**config.mk**
```make
export PLATFORM = asap7
export DESIGN_NAME = axil_rou_cfg_slave_flat
export DESIGN_NICKNAME = d
export VERILOG_FILES = /design/src/rtl/axil_rou_cfg_slave_pkg.sv /design/src/rtl/axil_rou_cfg_slave_if.sv /design/src/rtl/axil_rou_cfg_slave_addr_decode.sv /design/src/rtl/axil_rou_cfg_slave.sv /design/src/flat_wrapper.sv
export SDC_FILE = /design/constraint.sdc
export NUM_CORES = 1
export LEC_CHECK = 0
export ABC_AREA = 0
export BUFFER_PORTS_ARGS = -buffer_cell BUFx4_ASAP7_75t_R
export CAP_MARGIN = 20
export CORE_MARGIN = 3
export CORE_UTILIZATION = 50
export CORNER = BC
export DETAILED_ROUTE_END_ITERATION = 6
export PLACE_DENSITY_LB_ADDON = 0.25
export SLEW_MARGIN = 10
export SYNTH_ARGS = -nofsm -noshare
export SYNTH_HDL_FRONTEND = slang
export SYNTH_SLANG_ARGS = --single-unit
export TNS_END_PERCENT = 1
```
**constraint.sdc**
```tcl
# times in ps, capacitances in fF
create_clock -name clk -period 260 [get_ports clk]
set_clock_uncertainty 15 [all_clocks]
set_input_delay 78 -clock clk [delete_from_list [all_inputs] [get_ports clk]]
set_output_delay 78 -clock clk [all_outputs]
set_load 2 [all_outputs]
```
**src/rtl/axil_rou_cfg_slave_pkg.sv**
```systemverilog
// rtl/axil_rou_cfg_slave_pkg.sv - shared types, response codes and sizing helpers for the ROU/iROU table programmer
package rou_cfg_pkg;

    typedef enum logic [2:0] {
        IDLE,
        WR_COLLECT,
        WR_COMMIT,
        WR_RESP,
        RD_ISSUE,
        RD_WAIT,
        RD_RESP
    } state_t;

    localparam logic [1:0]  OKAY      = 2'b00;
    localparam logic [1:0]  SLVERR    = 2'b10;
    localparam logic [1:0]  DECERR    = 2'b11;
    localparam logic [31:0] DEAD_BEEF = 32'hDEAD_BEEF;

    // Number of ROU stage tables: one per power of two below MAX_LEN.
    function automatic int rou_stages(input int max_len);
        return $clog2(max_len);
    endfunction

    // Decoded byte-address width: 2*MAX_LEN entries of 8 bytes each.
    function automatic int rou_aw(input int max_len);
        return $clog2(max_len) + 4;
    endfunction

endpackage

```
**src/rtl/axil_rou_cfg_slave_if.sv**
```systemverilog
// rtl/axil_rou_cfg_slave_if.sv - AXI-Lite bundle for the BAR1 ROU configuration slave
interface axil_rou_cfg_slave_if;
    logic [31:0] s_awaddr;
    logic        s_awvalid;
    logic        s_awready;
    logic [31:0] s_wdata;
    logic [3:0]  s_wstrb;
    logic        s_wvalid;
    logic        s_wready;
    logic [1:0]  s_bresp;
    logic        s_bvalid;
    logic        s_bready;
    logic [31:0] s_araddr;
    logic        s_arvalid;
    logic        s_arready;
    logic [31:0] s_rdata;
    logic [1:0]  s_rresp;
    logic        s_rvalid;
    logic        s_rready;

    modport master (
        output s_awaddr, s_awvalid, s_wdata, s_wstrb, s_wvalid, s_bready,
        output s_araddr, s_arvalid, s_rready,
        input  s_awready, s_wready, s_bresp, s_bvalid,
        input  s_arready, s_rdata, s_rresp, s_rvalid
    );

    modport slave (
        input  s_awaddr, s_awvalid, s_wdata, s_wstrb, s_wvalid, s_bready,
        input  s_araddr, s_arvalid, s_rready,
        output s_awready, s_wready, s_bresp, s_bvalid,
        output s_arready, s_rdata, s_rresp, s_rvalid
    );
endinterface

```
**src/rtl/axil_rou_cfg_slave_addr_decode.sv**
```systemverilog
// rtl/axil_rou_cfg_slave_addr_decode.sv - leading-one decode of a byte address into (irou, stage, entry, half)
module rou_addr_decode
    import rou_cfg_pkg::*;
#(
    parameter int MAX_LEN = 2048,
    parameter int STAGES  = rou_stages(MAX_LEN),
    parameter int AW      = rou_aw(MAX_LEN),
    parameter int STAGE_W = $clog2(STAGES) + 1
) (
    input  logic [31:0]        addr,
    output logic               irou,
    output logic [STAGE_W-1:0] stage,
    output logic [STAGES-1:0]  entry,
    output logic               half,
    output logic               rsvd,
    output logic               oor
);
    localparam int E_W = AW - 3;

    logic [E_W-1:0]     e;
    logic [E_W-1:0]     lead_mask;
    logic [E_W-1:0]     e_rem;
    logic [STAGE_W-1:0] q;
    logic               unused_addr;

    assign unused_addr = ^addr[1:0];

    // Find the leading one of the entry index; it selects the table and is stripped to give the entry.
    always_comb begin
        e         = addr[AW-1:3];
        q         = '0;
        lead_mask = '0;
        for (int i = 0; i < E_W; i++) begin
            if (e[i]) begin
                q         = STAGE_W'(i);
                lead_mask = E_W'(1) << i;
            end
        end
        e_rem = e & ~lead_mask;
        irou  = e[E_W-1];
        stage = irou ? '0 : q;
        entry = e_rem[STAGES-1:0];
        half  = addr[2];
        rsvd  = (e == '0);
        oor   = |addr[31:AW];
    end
endmodule

```
**src/rtl/axil_rou_cfg_slave.sv**
```systemverilog
// rtl/axil_rou_cfg_slave.sv - AXI-Lite ROU/iROU twiddle table programmer and readback; optional ROU_CFG_WR_CNT_EN write counter at 0x0
module axil_rou_cfg_slave
    import rou_cfg_pkg::*;
#(
    parameter int MAX_LEN    = 2048,
    parameter int LINE_SIZE  = 2,
    parameter int COEF_WIDTH = 54,
    parameter int RD_LAT     = 1,
    parameter int STAGES     = rou_stages(MAX_LEN),
    parameter int STAGE_W    = $clog2(STAGES) + 1,
    parameter int HALF       = COEF_WIDTH / 2
) (
    input  logic               clk,
    input  logic               rstn,
    axil_rou_cfg_slave_if.slave axil,
    output logic               tbl_we,
    output logic               tbl_re,
    output logic               tbl_irou,
    output logic [STAGE_W-1:0] tbl_stage,
    output logic [STAGES-1:0]  tbl_entry,
    output logic               tbl_half,
    output logic [HALF-1:0]    tbl_din,
    input  logic [HALF-1:0]    tbl_rdata
);
    localparam int CNT_W = $clog2(RD_LAT + 1);

    if (MAX_LEN < 4 || (MAX_LEN & (MAX_LEN - 1)) != 0 || LINE_SIZE < 1 ||
        (LINE_SIZE & (LINE_SIZE - 1)) != 0 || HALF > 31 || RD_LAT < 1) begin : g_bad_param
        $error("axil_rou_cfg_slave: unsupported parameter set");
    end

    state_t             state;
    logic [31:0]        aw_addr, ar_addr;
    logic [HALF-1:0]    w_data;
    logic [3:0]         w_strb;
    logic               aw_got, w_got, rd_pend;
    logic [CNT_W-1:0]   rd_cnt;
    logic               aw_hs, w_hs, ar_hs;
    logic [31:0]        dec_addr;
    logic               dec_irou, dec_half, dec_rsvd, dec_oor;
    logic [STAGE_W-1:0] dec_stage;
    logic [STAGES-1:0]  dec_entry;
    logic               cnt_hit, rd_err;
    logic [1:0]         wr_resp;
    logic               unused_wdata;

    assign unused_wdata = ^axil.s_wdata[31:HALF];
    assign aw_hs        = axil.s_awvalid & axil.s_awready;
    assign w_hs         = axil.s_wvalid & axil.s_wready;
    assign ar_hs        = axil.s_arvalid & axil.s_arready;
    assign dec_addr     = (state == RD_ISSUE) ? ar_addr : aw_addr;

    rou_addr_decode #(.MAX_LEN(MAX_LEN)) u_dec (
        .addr  (dec_addr),
        .irou  (dec_irou),
        .stage (dec_stage),
        .entry (dec_entry),
        .half  (dec_half),
        .rsvd  (dec_rsvd),
        .oor   (dec_oor)
    );

`ifdef ROU_CFG_WR_CNT_EN
    logic [31:0] wr_cnt;
    assign cnt_hit = dec_rsvd & ~dec_oor;

    // Count committed table writes; an accepted write to address 0 clears the count.
    always_ff @(posedge clk or negedge rstn) begin
        if (!rstn)                                              wr_cnt <= '0;
        else if (state == WR_COMMIT && cnt_hit && wr_resp == OKAY) wr_cnt <= '0;
        else if (tbl_we)                                        wr_cnt <= wr_cnt + 32'd1;
    end
`else
    assign cnt_hit = 1'b0;
`endif

    assign rd_err = dec_oor | (dec_rsvd & ~cnt_hit);

    // Write response: address errors take priority over a partial strobe.
    always_comb begin
        wr_resp = OKAY;
        if (dec_oor || (dec_rsvd && !cnt_hit)) wr_resp = DECERR;
        else if (w_strb != 4'hF)               wr_resp = SLVERR;
    end

    // Transaction FSM with registered readies, responses and table strobes.
    always_ff @(posedge clk or negedge rstn) begin
        if (!rstn) begin
            state          <= IDLE;
            axil.s_awready <= 1'b0;
            axil.s_wready  <= 1'b0;
            axil.s_arready <= 1'b0;
            axil.s_bvalid  <= 1'b0;
            axil.s_bresp   <= OKAY;
            axil.s_rvalid  <= 1'b0;
            axil.s_rresp   <= OKAY;
            axil.s_rdata   <= '0;
            tbl_we         <= 1'b0;
            tbl_re         <= 1'b0;
            tbl_irou       <= 1'b0;
            tbl_stage      <= '0;
            tbl_entry      <= '0;
            tbl_half       <= 1'b0;
            tbl_din        <= '0;
            aw_addr        <= '0;
            ar_addr        <= '0;
            w_data         <= '0;
            w_strb         <= '0;
            aw_got         <= 1'b0;
            w_got          <= 1'b0;
            rd_pend        <= 1'b0;
            rd_cnt         <= '0;
        end else begin
            tbl_we <= 1'b0;
            tbl_re <= 1'b0;
            case (state)
                IDLE: begin
                    if (aw_hs) begin aw_addr <= axil.s_awaddr; aw_got <= 1'b1; end
                    if (w_hs)  begin w_data <= axil.s_wdata[HALF-1:0]; w_strb <= axil.s_wstrb; w_got <= 1'b1; end
                    if (ar_hs) begin ar_addr <= axil.s_araddr; rd_pend <= 1'b1; end
                    if (aw_hs || w_hs) begin
                        axil.s_awready <= ~aw_hs;
                        axil.s_wready  <= ~w_hs;
                        axil.s_arready <= 1'b0;
                        state          <= (aw_hs && w_hs) ? WR_COMMIT : WR_COLLECT;
                    end else if (ar_hs) begin
                        axil.s_awready <= 1'b0;
                        axil.s_wready  <= 1'b0;
                        axil.s_arready <= 1'b0;
                        state          <= RD_ISSUE;
                    end else begin
                        axil.s_awready <= 1'b1;
                        axil.s_wready  <= 1'b1;
                        axil.s_arready <= 1'b1;
                    end
                end
                WR_COLLECT: begin
                    if (aw_hs) begin aw_addr <= axil.s_awaddr; aw_got <= 1'b1; axil.s_awready <= 1'b0; end
                    if (w_hs)  begin w_data <= axil.s_wdata[HALF-1:0]; w_strb <= axil.s_wstrb; w_got <= 1'b1; axil.s_wready <= 1'b0; end
                    if ((aw_got || aw_hs) && (w_got || w_hs)) state <= WR_COMMIT;
                end
                WR_COMMIT: begin
                    tbl_irou     <= dec_irou;
                    tbl_stage    <= dec_stage;
                    tbl_entry    <= dec_entry;
                    tbl_half     <= dec_half;
                    tbl_din      <= w_data;
                    tbl_we       <= (wr_resp == OKAY) && !cnt_hit;
                    axil.s_bresp <= wr_resp;
                    aw_got       <= 1'b0;
                    w_got        <= 1'b0;
                    state        <= WR_RESP;
                end
                WR_RESP: begin
                    if (!axil.s_bvalid) begin
                        axil.s_bvalid <= 1'b1;
                    end else if (axil.s_bready) begin
                        axil.s_bvalid <= 1'b0;
                        state         <= rd_pend ? RD_ISSUE : IDLE;
                    end
                end
                RD_ISSUE: begin
                    rd_pend   <= 1'b0;
                    tbl_irou  <= dec_irou;
                    tbl_stage <= dec_stage;
                    tbl_entry <= dec_entry;
                    tbl_half  <= dec_half;
                    if (rd_err) begin
                        axil.s_rdata  <= DEAD_BEEF;
                        axil.s_rresp  <= DECERR;
                        axil.s_rvalid <= 1'b1;
                        state         <= RD_RESP;
`ifdef ROU_CFG_WR_CNT_EN
                    end else if (cnt_hit) begin
                        axil.s_rdata  <= wr_cnt;
                        axil.s_rresp  <= OKAY;
                        axil.s_rvalid <= 1'b1;
                        state         <= RD_RESP;
`endif
                    end else begin
                        tbl_re <= 1'b1;
                        rd_cnt <= '0;
                        state  <= RD_WAIT;
                    end
                end
                RD_WAIT: begin
                    if (rd_cnt == CNT_W'(RD_LAT)) begin
                        axil.s_rdata  <= {{(32 - HALF){1'b0}}, tbl_rdata};
                        axil.s_rresp  <= OKAY;
                        axil.s_rvalid <= 1'b1;
                        state         <= RD_RESP;
                    end else begin
                        rd_cnt <= rd_cnt + 1'b1;
                    end
                end
                RD_RESP: begin
                    if (axil.s_rready) begin
                        axil.s_rvalid <= 1'b0;
                        state         <= IDLE;
                    end
                end
                default: state <= IDLE;
            endcase
        end
    end
endmodule

```
**src/flat_wrapper.sv**
```systemverilog
// flat-port wrapper written by rule: the top's interface ports become plain ports
module axil_rou_cfg_slave_flat import rou_cfg_pkg::*;
#(
    parameter int MAX_LEN    = 2048,
    parameter int LINE_SIZE  = 2,
    parameter int COEF_WIDTH = 54,
    parameter int RD_LAT     = 1,
    parameter int STAGES     = rou_stages(MAX_LEN),
    parameter int STAGE_W    = $clog2(STAGES) + 1,
    parameter int HALF       = COEF_WIDTH / 2
)
  (clk, rstn, tbl_we, tbl_re, tbl_irou, tbl_stage, tbl_entry, tbl_half, tbl_din, tbl_rdata, axil_s_awaddr, axil_s_awvalid, axil_s_wdata, axil_s_wstrb, axil_s_wvalid, axil_s_bready, axil_s_araddr, axil_s_arvalid, axil_s_rready, axil_s_awready, axil_s_wready, axil_s_bresp, axil_s_bvalid, axil_s_arready, axil_s_rdata, axil_s_rresp, axil_s_rvalid);
  axil_rou_cfg_slave_if axil_i ();
  input  logic clk;
  input  logic rstn;
  output logic tbl_we;
  output logic tbl_re;
  output logic tbl_irou;
  output logic [STAGE_W-1:0] tbl_stage;
  output logic [STAGES-1:0] tbl_entry;
  output logic tbl_half;
  output logic [HALF-1:0] tbl_din;
  input  logic [HALF-1:0] tbl_rdata;
  input wire logic [$bits(axil_i.s_awaddr)-1:0] axil_s_awaddr;
  input wire logic [$bits(axil_i.s_awvalid)-1:0] axil_s_awvalid;
  input wire logic [$bits(axil_i.s_wdata)-1:0] axil_s_wdata;
  input wire logic [$bits(axil_i.s_wstrb)-1:0] axil_s_wstrb;
  input wire logic [$bits(axil_i.s_wvalid)-1:0] axil_s_wvalid;
  input wire logic [$bits(axil_i.s_bready)-1:0] axil_s_bready;
  input wire logic [$bits(axil_i.s_araddr)-1:0] axil_s_araddr;
  input wire logic [$bits(axil_i.s_arvalid)-1:0] axil_s_arvalid;
  input wire logic [$bits(axil_i.s_rready)-1:0] axil_s_rready;
  output wire logic [$bits(axil_i.s_awready)-1:0] axil_s_awready;
  output wire logic [$bits(axil_i.s_wready)-1:0] axil_s_wready;
  output wire logic [$bits(axil_i.s_bresp)-1:0] axil_s_bresp;
  output wire logic [$bits(axil_i.s_bvalid)-1:0] axil_s_bvalid;
  output wire logic [$bits(axil_i.s_arready)-1:0] axil_s_arready;
  output wire logic [$bits(axil_i.s_rdata)-1:0] axil_s_rdata;
  output wire logic [$bits(axil_i.s_rresp)-1:0] axil_s_rresp;
  output wire logic [$bits(axil_i.s_rvalid)-1:0] axil_s_rvalid;
  assign axil_i.s_awaddr = axil_s_awaddr;
  assign axil_i.s_awvalid = axil_s_awvalid;
  assign axil_i.s_wdata = axil_s_wdata;
  assign axil_i.s_wstrb = axil_s_wstrb;
  assign axil_i.s_wvalid = axil_s_wvalid;
  assign axil_i.s_bready = axil_s_bready;
  assign axil_i.s_araddr = axil_s_araddr;
  assign axil_i.s_arvalid = axil_s_arvalid;
  assign axil_i.s_rready = axil_s_rready;
  assign axil_s_awready = axil_i.s_awready;
  assign axil_s_wready = axil_i.s_wready;
  assign axil_s_bresp = axil_i.s_bresp;
  assign axil_s_bvalid = axil_i.s_bvalid;
  assign axil_s_arready = axil_i.s_arready;
  assign axil_s_rdata = axil_i.s_rdata;
  assign axil_s_rresp = axil_i.s_rresp;
  assign axil_s_rvalid = axil_i.s_rvalid;
  axil_rou_cfg_slave #(.MAX_LEN(MAX_LEN), .LINE_SIZE(LINE_SIZE), .COEF_WIDTH(COEF_WIDTH), .RD_LAT(RD_LAT), .STAGES(STAGES), .STAGE_W(STAGE_W), .HALF(HALF)) u_core (.clk(clk), .rstn(rstn), .axil(axil_i), .tbl_we(tbl_we), .tbl_re(tbl_re), .tbl_irou(tbl_irou), .tbl_stage(tbl_stage), .tbl_entry(tbl_entry), .tbl_half(tbl_half), .tbl_din(tbl_din), .tbl_rdata(tbl_rdata));
endmodule
```
; Word-level counts from Yosys, hierarchy flattened
; Index checks and enable logic that the tools add are counted.
[totals]
regBits = 190
inputBits = 134
output_inout_bits = 88
wordCells = 151
[classes]
n_addsub = 1
eq_ne = 20
muxes = 69
bitwise = 8
reduce_logical = 29
[ops]
columns = operator, count
row1 = $mux 11, 10
row2 = $mux 32, 3
row3 = $pmux 32 s2, 1
row4 = $mux 5, 10
row5 = $mux 3, 8
row6 = $mux 1, 21
row7 = $pmux 3 s7, 1
row8 = $ne 2x1->1 const B, 9
row9 = $reduce_and 2->1, 9
row10 = $reduce_or 17->1, 1
row11 = $mux 2, 7
row12 = $logic_not 12->1, 1
row13 = $pmux 1 s2, 6
row14 = $and 11x11->11, 1
row15 = $not 11->11, 1
row16 = $eq 3x3->1 const B, 3
row17 = $reduce_bool 2->1, 4
row18 = $eq 3x2->1 const B, 2
row19 = $ne 2x2->1 const B, 3
row20 = $reduce_and 6->1, 1
row21 = $logic_or 1x1->1, 4
row22 = $ne 4x4->1 const B, 1
row23 = $pmux 2 s2, 1
row24 = $reduce_and 4->1, 1
row25 = other kinds (13), 18

; Depth between registers and ports, before layout
; Gate-level depths: netlist (run 1).
[logic_depth]
ltp_word = 16
mapped_depth = 9
mapped_depth_nobuf = 6

; Hierarchy
; A second synthesis (run 1) with hierarchy kept.
[unflattened]
cells_unflattened = 823
hier_area_um2 = 126.336
[by_module_without_submodules]
columns = mod, instances, cells_each, area_each_um2, seq_area_each_um2
row1 = axil_rou_cfg_slave, 1, 777, 122.224, 69.751
row2 = rou_addr_decode, 1, 46, 4.112, 0.000

; Least setup slack after synthesis (run 1)
; Ideal clock, no wire load.
[synth_path]
kind = register to register
startpoint = register u_core.state[2]
endpoint = register, netlist name u_core.axil.s_rdata[10]
setup_time_ps = 14.7
arrival_time_ps = 232.9
required_time_ps = 230.3
setup_slack_ps = -2.5
stages_incl_launch_ff = 8
path_buffers = 2
synth_period_minus_slack_ps = 262.5
cell_sequence = DFFASRHQNx1 -> BUFx2 -> OR5x1 -> AO222x2 -> OR4x1 -> AOI21x1 -> BUFx6f -> OA21x2
[synth_between]
elab_chain_len = 6
[synth_rtl]
columns = item, line_no
row1 = "start, declared", axil_rou_cfg_slave.sv:32  ; state_t state;
row2 = "start signal, assigned", axil_rou_cfg_slave.sv:125  ; state <= (aw_hs && w_hs) ? WR_COMMIT : WR_COLLECT;
row3 = "start signal, assigned", axil_rou_cfg_slave.sv:159  ; state <= rd_pend ? RD_ISSUE : IDLE;
row4 = $eq 3x3->1, "axil_rou_cfg_slave.sv:51, axil_rou_cfg_slave.sv:116"
row5 = $mux 32, axil_rou_cfg_slave.sv:51  ; assign dec_addr = (state == RD_ISSUE) ? ar_addr : aw_addr;
row6 = $reduce_or 17->1 or $logic_not 12->1 (tied branches), "axil_rou_cfg_slave_addr_decode.sv:45, axil_rou_cfg_slave_addr_decode.sv:44"
row7 = $or 1x1->1, axil_rou_cfg_slave.sv:77  ; assign rd_err = dec_oor | (dec_rsvd & ~cnt_hit);
row8 = $ne 2x1->1 (no line), -
row9 = $reduce_and 3->1 (no line), -
; Several ways; a longest one is shown, not always the timed one.
; A chain may end at the register's enable or synchronous reset.

; Final worst setup path (run 1)
[layout_path]
startpoint = register u_core.state[1]
endpoint = register, netlist name u_core.axil.s_rdata[21]
[layout_between]
elab_chain_len = 6
[layout_rtl]
columns = item, line_no
row1 = $eq 3x3->1, "axil_rou_cfg_slave.sv:51, axil_rou_cfg_slave.sv:116"
row2 = $mux 32, axil_rou_cfg_slave.sv:51
row3 = $reduce_or 17->1 or $logic_not 12->1 (tied branches), "axil_rou_cfg_slave_addr_decode.sv:45, axil_rou_cfg_slave_addr_decode.sv:44"
row4 = $or 1x1->1, axil_rou_cfg_slave.sv:77
row5 = $ne 2x1->1 (no line), -
row6 = $reduce_and 3->1 (no line), -
; Several ways; a longest one is shown, not always the timed one.

==> results of run 1 <==
## sequential cells by signal (all words and copies together) (netlist names), 2 cells and up
register,cells
u_core.ar_addr,30
u_core.aw_addr,30
u_core.axil.s_bresp,2
u_core.axil.s_rdata,27
u_core.state,3
u_core.tbl_din,27
u_core.tbl_entry,11
u_core.tbl_stage,4
u_core.w_data,27
u_core.w_strb,4
## worst paths after layout
kind / slack, ps / endpoint / start
min in group clk: 16 / u_core.w_data[9] / axil_s_wdata[9]
hold reg to reg: 23 / u_core.tbl_entry[10] / u_core.tbl_entry[10]
setup / recovery: 5 / u_core.axil.s_rdata[21] / u_core.state[1]
setup reg to reg: 5 / u_core.axil.s_rdata[21] / u_core.state[1]
hold / removal: 15 / u_core.tbl_din[13] / rstn
max in group asynchronous: 139 / u_core.aw_addr[8] / rstn
## final cells by class
class	instances	area, sq um
repair inverters	1	0.0437
tie cells	181	7.92
multi-input cells	486	48.3
clock inverters	12	1.97
inverters	101	4.48
well taps	114	3.32
repair buffers	261	27.1
flip-flops and latches	179	67.9
clock buffers	20	3.91
fillers	1254	77.7
## layout by cell type (no fill, tap or decap), types with 3 or more instances in the layout
cell and instances:
AND2x2 26, AND3x1 14, AND3x2 3, AND4x1 12
AND5x1 4, AO211x2 7, AO21x1 116, AO31x2 5
AO32x1 6, AOI211x1 4, AOI21x1 5, BUFx10 16
BUFx3 30, BUFx4 211, BUFx6f 21, CKINVDCx5p33 3
DFFASRHQNx1 179, INVx1 99, INVx3 6, NAND2x1 53
NOR2x1 92, OA21x2 66, OAI21x1 11, OAI22x1 3
OR2x2 4, OR3x1 11, OR4x1 26, OR5x1 3
TIEHIx1 179
## critical path: stages (launching register included)
cell	delay (ps)
DFFASRHQNx1	51
INVx2	13
OR5x1	37
AO222x2	30
OR4x1	34
AOI21x1	15
BUFx6f	21
OA21x2	19
## power by group
group          switching [mW]  internal, mW  leakage, nW
clock network           0.422         0.451         4.58
logic                    1.32          1.46         58.4
registers               0.318          1.76         21.2
## metal layers
metal  vias to the layer above  wire length, um  global-route usage
M1                        3362                -                   -
M2                        4795             1060               0.158
M3                         554             1310               0.135
M7                           -                0                   0
M5                          10              290              0.0470
M4                         146              464              0.0489
M6                           0                1                   0
## stage by stage
step	power, mW	utilization	worst slack (ps)	cells
finish	5.72	0.680	5.11	1355
global route	5.92	0.680	0.804	1355
CTS	5.75	0.679	3.99	1354
detailed placement	4.89	0.655	8.33	1322
global placement	4.85	0.655	11.0	1322
floorplan	4.13	-	1.66	1006
## kinds of logic after synthesis
logic type             after synthesis  share of synthesized area
flip-flops                         179                      0.542
AO/OA/AOI/OAI                      233                      0.199
buffers and inverters              160                     0.0730
AND/OR/NAND/NOR                    252                      0.185
XOR/XNOR                             1                    0.00128
other                                2                   0.000698
## what timing repair did
item / 4_1_cts / 5_1_grt
endpoints found under the setup margin: 0 / 23
hold buffers: 0 / 0
resized for setup: 0 / 1
==> reports/metrics.yaml, run 1 <==
synthesis:
  async_flop_share: 1.00
  synth_top_flop_cell: "DFFASRHQNx1"
  synthTopCellsByArea: "DFFASRHQNx1 (54%), AO21x1 (8.1%), NOR2x1 (6.4%)"
  ys_warn_count: 1
  yosys-top-cells-count: "DFFASRHQNx1 (179), AO21x1 (116), INVx1 (98)"
  synthesis.area_sq_um: 125
  yosysUniqueCellTypes: 41
  avgSynthCellArea_sq_um: 0.152
  yosysMostFrequentCell: "DFFASRHQNx1"
  ys_seq_area_frac: 0.542
  ys_seq_elements: 179
  netlist.area_leader.share: 0.542
  syn-instance-count: 827
  synth_top_area_cell: "DFFASRHQNx1"
routing:
  drc_errors: 0
  num_vias: 8867
  drt_wl_total_mm: 3.12
  antenna_left: 0
  first_pass_iters: 4
  detail_route.wl_per_cell_um: 2.31
  drt_iter0_markers: 251
  vias_per_cell: 6.54
clocking:
  cts_tree: "built"
  root_buffer: "BUFx4"
  cts_sinks: 179
  cts_inserted_buffers: 17
  clock_latency_ps: 64
  path_clk_slew_ps: 16
  postCtsSetupRepairBufs: 0
  cts_htree_levels: 4
  clock_path_buffers: 2
floorplan:
  start_util: 0.516
  coreArea_sq_um: 243
  ios: 222
  die_h_um: 21.8
  dieWidth_um: 21.8
  placement_rows: 57
  die_area_sq_um: 477
setup_path:
  crit_type: "flip-flop to flip-flop"
  r2r_cells: 7
  arrival_ps: 288
  worstSetupEndpointType: "flip-flop"
  cp-start-kind: "flip-flop"
  cp.required_ps: 293
  worstPathMaxFanout: 22
sta:
  period_share: 0.980
  worst_slew_pin_slew_ps: 108
  slew_viol_final: 0
  hold_viol: 0
  setup_viol: 0
  slew_headroom: 0.661
  rsz0062_at_grt: "false"
  whs_ps: 14.9
  max_freq_mhz: 3920
  tns_ps: 0
  post-route-min-period_ps: 255
placement:
  place_area_sq_um: 159
  place_congestion: 0.564
  hpwl_mm: 2.51
  io_buffers: 210
min_path:
  hp-class: "input port to async pin"
cells_and_area:
  drive_gt1_frac: 0.336
  final_cell_area_sq_um: 165
  antenna_cells: 0
  syn2layout_area_growth_pct: 31.6
  nets: 1362
power_and_ir_drop:
  p_leak_nw: 84.2
  cellPowerDensity_nw_per_um2: 34700
  peakVddDrop_mv: 12.9
run:
  cap_violations: 0
grt:
  grt_pass1_wl_mm: 4.71
  overflow: 0
  grt_max_degree: 52
  track_usage: 0.0778
  grt_pass1_vias: 8311
outcome:
  status: "completed"
Note: power is estimated with default switching activity, not from simulation.
==> inputs of run 2 (changes only) <==
--- a/config.mk
+++ b/config.mk
@@ -13,6 +13,7 @@
 export CORNER = BC
 export DETAILED_ROUTE_END_ITERATION = 6
 export PLACE_DENSITY_LB_ADDON = 0.25
+export SETUP_SLACK_MARGIN = 10.0
 export SLEW_MARGIN = 10
 export SYNTH_ARGS = -nofsm -noshare
 export SYNTH_HDL_FRONTEND = slang
==> run 2 against run 1 <==
  * Fmax rose by 0.86%
  * Utilization fell by 0.060 points
  * Combinational power fell by 2%
  * Die area did not move
  * Sequential share of layout area barely moved
  * Sequential cell count did not move
  * Via count fell by 0.64%
  * Critical path type unchanged
  * Routed wire length fell by 0.58%
==> reports/metrics.yaml, run 2 (synthesis results as in run 1) <==
placement:
  io_buffers: 210  # unchanged
  place_congestion: 0.570  # +1.0%
  hpwl_mm: 2.47  # -1.6%
power_and_ir_drop:
  cellPowerDensity_nw_per_um2: 34600  # -0.27%
  peakVddDrop_mv: 11.6  # -9.9%
  p_leak_nw: 83.3  # -1.0%
  power_mw: 5.70  # -0.36%
run:
  cap_violations: 0  # unchanged
clocking:
  path_clk_slew_ps: 16  # about the same
  root_buffer: "BUFx4"
  cts_tree: "built"
  cts_inserted_buffers: 17  # unchanged
  clock_path_buffers: 2  # unchanged
  cts_htree_levels: 4  # unchanged
  cts_sinks: 179  # unchanged
  clock_latency_ps: 68  # +4 ps
grt:
  top_usage_layer: "M2"
  track_usage: 0.0775  # -0.000325
  grt_max_degree: 37  # -29%
  grtUsagem3: 0.128  # -0.00637
  grt_util_m4: 0.0527  # +0.00378
  grt_use_m2: 0.159  # +0.000789
  grt_pass1_vias: 8170  # -1.7%
  overflow: 0  # unchanged
  grt_pass1_wl_mm: 4.67  # -0.79%
routing:
  wl_m2_mm: 1.05  # -0.47%
  first_pass_iters: 4  # unchanged
  detail_route.wl_per_cell_um: 2.30  # about the same
  drt_iter0_markers: 266  # +6.0%
  dr_wl_m4_um: 470  # +1.3%
  antenna_left: 0  # unchanged
  num_vias: 8810  # -0.64%
  wl_m3_mm: 1.29  # -1.9%
  vias_per_cell: 6.54  # -0.13%
  drc_errors: 0  # unchanged
  drt_wl_total_mm: 3.11  # -0.58%
min_path:
  hp-class: "input port to async pin"
sta:
  period_share: 0.972  # -0.00834
  post-route-min-period_ps: 253  # -2.17 ps
  hold_viol: 0  # unchanged
  slew_headroom: 0.731  # +0.0694
  tns_ps: 0  # unchanged
  slew_viol_final: 0  # unchanged
  max_freq_mhz: 3960  # +0.86%
  setup_viol: 0  # unchanged
  worst_slew_pin_slew_ps: 86.1  # -22.2 ps
  rsz0062_at_grt: "true"
setup_path:
  cp_top_family: "simple AND/OR/NAND/NOR gates"
  worstPathMaxFanout: 14  # -36%
  cp-start-kind: "flip-flop"
  cpMaxStageDelayCell: "DFFASRHQNx1"
  worstSetupEndpointType: "flip-flop"
  cp_num_buf_inv: 2  # unchanged
  crit_path_max_incr_delay_ps: 48  # -3 ps
  crit_type: "flip-flop to flip-flop"
  arrival_ps: 287  # about the same
  cp_cell_sequence: "INVx2 -> OR5x1 -> AO222x2 -> OR4x1 -> AOI21x1 -> BUFx6f -> OA21x2"
  cp.required_ps: 295  # +2 ps
cells_and_area:
  multi_input_area_sq_um: 48.3  # -0.12%
  drive_gt1_frac: 0.332  # -0.00377
  fillCellCount: 1255  # +0.080%
  top_regs: "u_core.ar_addr x30, u_core.aw_addr x30"
  most-common-layout-cells: "BUFx4 (211), DFFASRHQNx1 (179), TIEHIx1 (179)"
  final_common_cell: "BUFx4"
  syn2layout_area_growth_pct: 31.5  # about the same
  nets: 1355  # -0.51%
  regArea_sq_um: 67.9  # unchanged
  antenna_cells: 0  # unchanged
floorplan:
  placement_rows: 57  # unchanged
  die_h_um: 21.8  # unchanged
  dieWidth_um: 21.8  # unchanged
  start_util: 0.516  # unchanged
  ios: 222  # unchanged
  die_area_sq_um: 477  # unchanged
  coreArea_sq_um: 243  # unchanged
outcome:
  status: "completed"
[run 2: cell types whose count changed in the layout (fill, tap and decap cells not counted), sizes merged]
cell     delta
BUF         -8
INV         -2
CKINVDC     +3
[run 2: stage by stage]
step                      instance area [sq um]  hold slack, ps  instances  worst slack, ps   util
final                                       165            9.73       1348             7.28  0.679
after global placement                      158            23.1       1315             4.95  0.651
after floorplan                             133            21.9       1006             2.41      -
after global routing                        165            6.80       1348            0.978  0.679
after detailed placement                    158            23.4       1315             4.09  0.651
after CTS                                   165            11.1       1348             8.23  0.679
[run 2: path summary, 6_finish.rpt]
| check | startpoint | end | slack (ps) | cells after the start |
|---|---|---|---|---|
| setup / recovery | u_core.state[1] | u_core.axil.s_rdata[25] | 7 | 7 |
| hold / removal | rstn | u_core.axil.s_rdata[6] | 10 | 1 |
| setup reg to reg | u_core.state[1] | u_core.axil.s_rdata[25] | 7 | 7 |
| hold reg to reg | u_core.tbl_entry[3] | u_core.tbl_entry[3] | 23 | 1 |
| max in group asynchronous | rstn | u_core.aw_addr[30] | 151 | 2 |
| min in group clk | axil_s_wdata[13] | u_core.w_data[13] | 10 | 2 |
[run 2: final cells by class]
cell class	count	area share
clock buffers	18	0.0219
clock inverters	14	0.0178
inverters	101	0.0272
multi-input cells	486	0.293
flip-flops and latches	179	0.412
well taps	114	0.0202
tie cells	181	0.0480
repair buffers	255	0.160
[run 2: layer usage]
metal / part of all wire / vias up
M7: 0 / -
M6: 0 / 0
M5: 0.096 / 6
M4: 0.15 / 166
M3: 0.41 / 542
M2: 0.34 / 4748
M1: - / 3348
[run 2: what timing repair did]
action / CTS / global route
endpoints found under the setup margin: 18 / 40
setup buffers: 1 / 0
pin swaps: 0 / 2
cloned: 0 / 0
hold buffers: 0 / 0
resized for setup: 4 / 0
[run 2: power breakdown]
| part | internal (mW) | total [mW] | switching, mW |
|---|---|---|---|
| registers | 1.76 | 2.08 | 0.326 |
| clock network | 0.436 | 0.887 | 0.451 |
| logic | 1.43 | 2.73 | 1.30 |
==> inputs of run 3 (changes only) <==
--- a/config.mk
+++ b/config.mk
@@ -8,8 +8,10 @@
 export ABC_AREA = 0
 export BUFFER_PORTS_ARGS = -buffer_cell BUFx4_ASAP7_75t_R
 export CAP_MARGIN = 20
+export CELL_PAD_IN_SITES_DETAIL_PLACEMENT = 1
+export CELL_PAD_IN_SITES_GLOBAL_PLACEMENT = 1
 export CORE_MARGIN = 3
-export CORE_UTILIZATION = 50
+export CORE_UTILIZATION = 40
 export CORNER = BC
 export DETAILED_ROUTE_END_ITERATION = 6
 export PLACE_DENSITY_LB_ADDON = 0.25
==> run 3 against run 2 <==
  * Combinational power up 3%
  * Largest power group unchanged
  * Critical path type unchanged
  * Cell count is 2.0% higher
  * Power grew 0.59%
==> reports/metrics.yaml, run 3 (synthesis results as in run 1) <==
routing:
  detail_route.wl_per_cell_um: 2.44  # +5.8%
  vias_per_cell: 6.52  # -0.28%
  num_vias: 8961  # +1.7%
  wl_m3_mm: 1.40  # +9.0%
  drt_wl_total_mm: 3.35  # +7.9%
  dr_wl_m4_um: 436  # -7.2%
  first_pass_iters: 5  # +1
  drc_errors: 0  # unchanged
  drt_iter0_markers: 103  # -61%
  antenna_left: 0  # unchanged
  wl_m2_mm: 1.21  # +15%
setup_path:
  cp_cell_sequence: "INVx3 -> OR5x1 -> AO222x2 -> OR4x1 -> BUFx6f -> AND3x1 -> OAI22x1"
  arrival_ps: 283  # -5 ps
  cpMaxStageDelayCell: "DFFASRHQNx1"
  worstPathMaxFanout: 11  # -3
  cp.required_ps: 293  # -2 ps
  worstSetupEndpointType: "flip-flop"
  crit_path_max_incr_delay_ps: 51  # +3 ps
  cp-start-kind: "flip-flop"
  crit_type: "flip-flop to flip-flop"
floorplan:
  die_h_um: 23.7  # +8.6%
  coreArea_sq_um: 305  # +26%
  placement_rows: 64  # +12%
  dieWidth_um: 23.7  # +8.6%
  start_util: 0.411  # -0.106
  die_area_sq_um: 562  # +18%
  ios: 222  # unchanged
cells_and_area:
  final_common_cell: "BUFx4"
  antenna_cells: 0  # unchanged
  drive_gt1_frac: 0.340  # +0.00776
  top_regs: "u_core.ar_addr x30, u_core.aw_addr x30"
  fillCellCount: 2077  # +65%
  syn2layout_area_growth_pct: 32.1
  most-common-layout-cells: "BUFx4 (211), DFFASRHQNx1 (179), TIEHIx1 (179)"
  nets: 1368  # +0.96%
  postLayoutCoreUtil: 0.542  # -0.137
power_and_ir_drop:
  pwr-share-seq: 0.362  # -0.003
  cellPowerDensity_nw_per_um2: 34700  # +0.15%
  swShare: 0.362  # -0.00319
  pwr-share-clk: 0.151  # -0.005
  switchingPower_mw: 2.08  # -0.29%
  power.internal_mw: 3.66  # +1.1%
  p_leak_nw: 84.8  # +1.7%
  comb_power_share: 0.487  # +0.008
  peakVddDrop_mv: 9.59  # -18%
grt:
  grt_pass1_wl_mm: 5.01  # +7.4%
  track_usage: 0.0715  # -0.00602
  grt_pass1_vias: 8569  # +4.9%
  grt_max_degree: 40  # +8.1%
  overflow: 0  # unchanged
clocking:
  cts_htree_levels: 4  # unchanged
  hold_buffers: 0  # unchanged
  path_clk_slew_ps: 14  # -3 ps
  clock_path_buffers: 2  # unchanged
  cts_sinks: 179  # unchanged
  clock_latency_ps: 66  # -2 ps
  root_buffer: "BUFx4"
  cts_tree: "built"
  cts_inserted_buffers: 17  # unchanged
min_path:
  hp-class: "input port to async pin"
sta:
  period_share: 0.961  # -0.0113
  post-route-min-period_ps: 250  # -2.93 ps
  worst_slew_pin_slew_ps: 96.9  # +10.8 ps
  slew_headroom: 0.697  # -0.0336
  setup_slack_ps: 10.2  # +2.93 ps
  setup_viol: 0  # unchanged
  max_freq_mhz: 4000  # +1.2%
  slew_viol_final: 0  # unchanged
  hold_viol: 0  # unchanged
  rsz0062_at_grt: "true"
  whs_ps: 9.45  # -0.278 ps
placement:
  place_congestion: 0.546  # -4.1%
  hpwl_mm: 2.71  # +9.6%
  io_buffers: 210  # unchanged
  pre_cts_ws_ps: -2.22  # -6.31 ps
run:
  cap_violations: 0  # unchanged
outcome:
  status: "completed"
-- run 3: path summary, 6_finish.rpt --
kind                                startpoint                  end  slack (ps)  cells past startpoint
hold reg to reg            u_core.tbl_entry[5]  u_core.tbl_entry[5]          23                      1
setup / recovery               u_core.state[0]        u_core.rd_cnt          10                      7
setup reg to reg               u_core.state[0]        u_core.rd_cnt          10                      7
min in group clk             axil_s_awaddr[28]   u_core.aw_addr[28]          12                      2
max in group asynchronous                 rstn   u_core.tbl_din[16]         148                      2
hold / removal                            rstn  u_core.tbl_entry[4]           9                      1
-- run 3: timing repair --
| action | CTS | global route |
|---|---|---|
| pin swaps | 2 | 4 |
| gates cloned | 0 | 0 |
| gates resized for setup | 3 | 5 |
| setup buffers | 1 | 6 |
| setup endpoints to repair | 42 | 55 |
-- run 3: area by class of cell --
cell class                 instances  area, sq um  share of cell area
inverter                         101         4.51              0.0272
tie                              181         7.92              0.0478
sequential                       179         67.9               0.410
tap                              128         3.73              0.0226
multi-input combinational        486         48.3               0.292
clock inverter                    12         1.55             0.00934
timing repair buffer             268         27.8               0.168
clock buffer                      20         3.85              0.0233
-- run 3: power groups by stage --
stage          Combinational, mW  Sequential, mW  Clock (mW)
6_report                    2.80            2.08       0.865
5_1_grt                     2.94            2.10       0.909
4_1_cts                     2.80            2.08       0.879
3_5_place_dp                2.79            2.11           0
3_3_place_gp                2.76            2.10           0
2_1_floorplan               2.07            2.07           0
-- run 3: metal layers --
metal / GRT usage / part of all wire
M2: 0.145 / 0.36
M3: 0.124 / 0.42
M4: 0.0442 / 0.13
M5: 0.0424 / 0.090
M6: 0 / 0
M7: 0 / 0
-- run 3: per-stage QoR --
stage               cell area (sq um)  std cells  power, mW  TNS [ps]
floorplan                         133       1006       4.13         0
global placement                  159       1336       4.86         0
detailed placement                159       1336       4.90     -3.20
CTS                               165       1369       5.76         0
global route                      166       1375       5.96         0
finish                            166       1375       5.74         0
-- run 3: critical path: cells and delay by family, from the launching register on --
| family | cells | cell delay (ps) |
|---|---|---|
| simple gates | 3 | 88 |
| flops | 1 | 51 |
| compound gates | 2 | 41 |
| buf+inv | 2 | 35 |
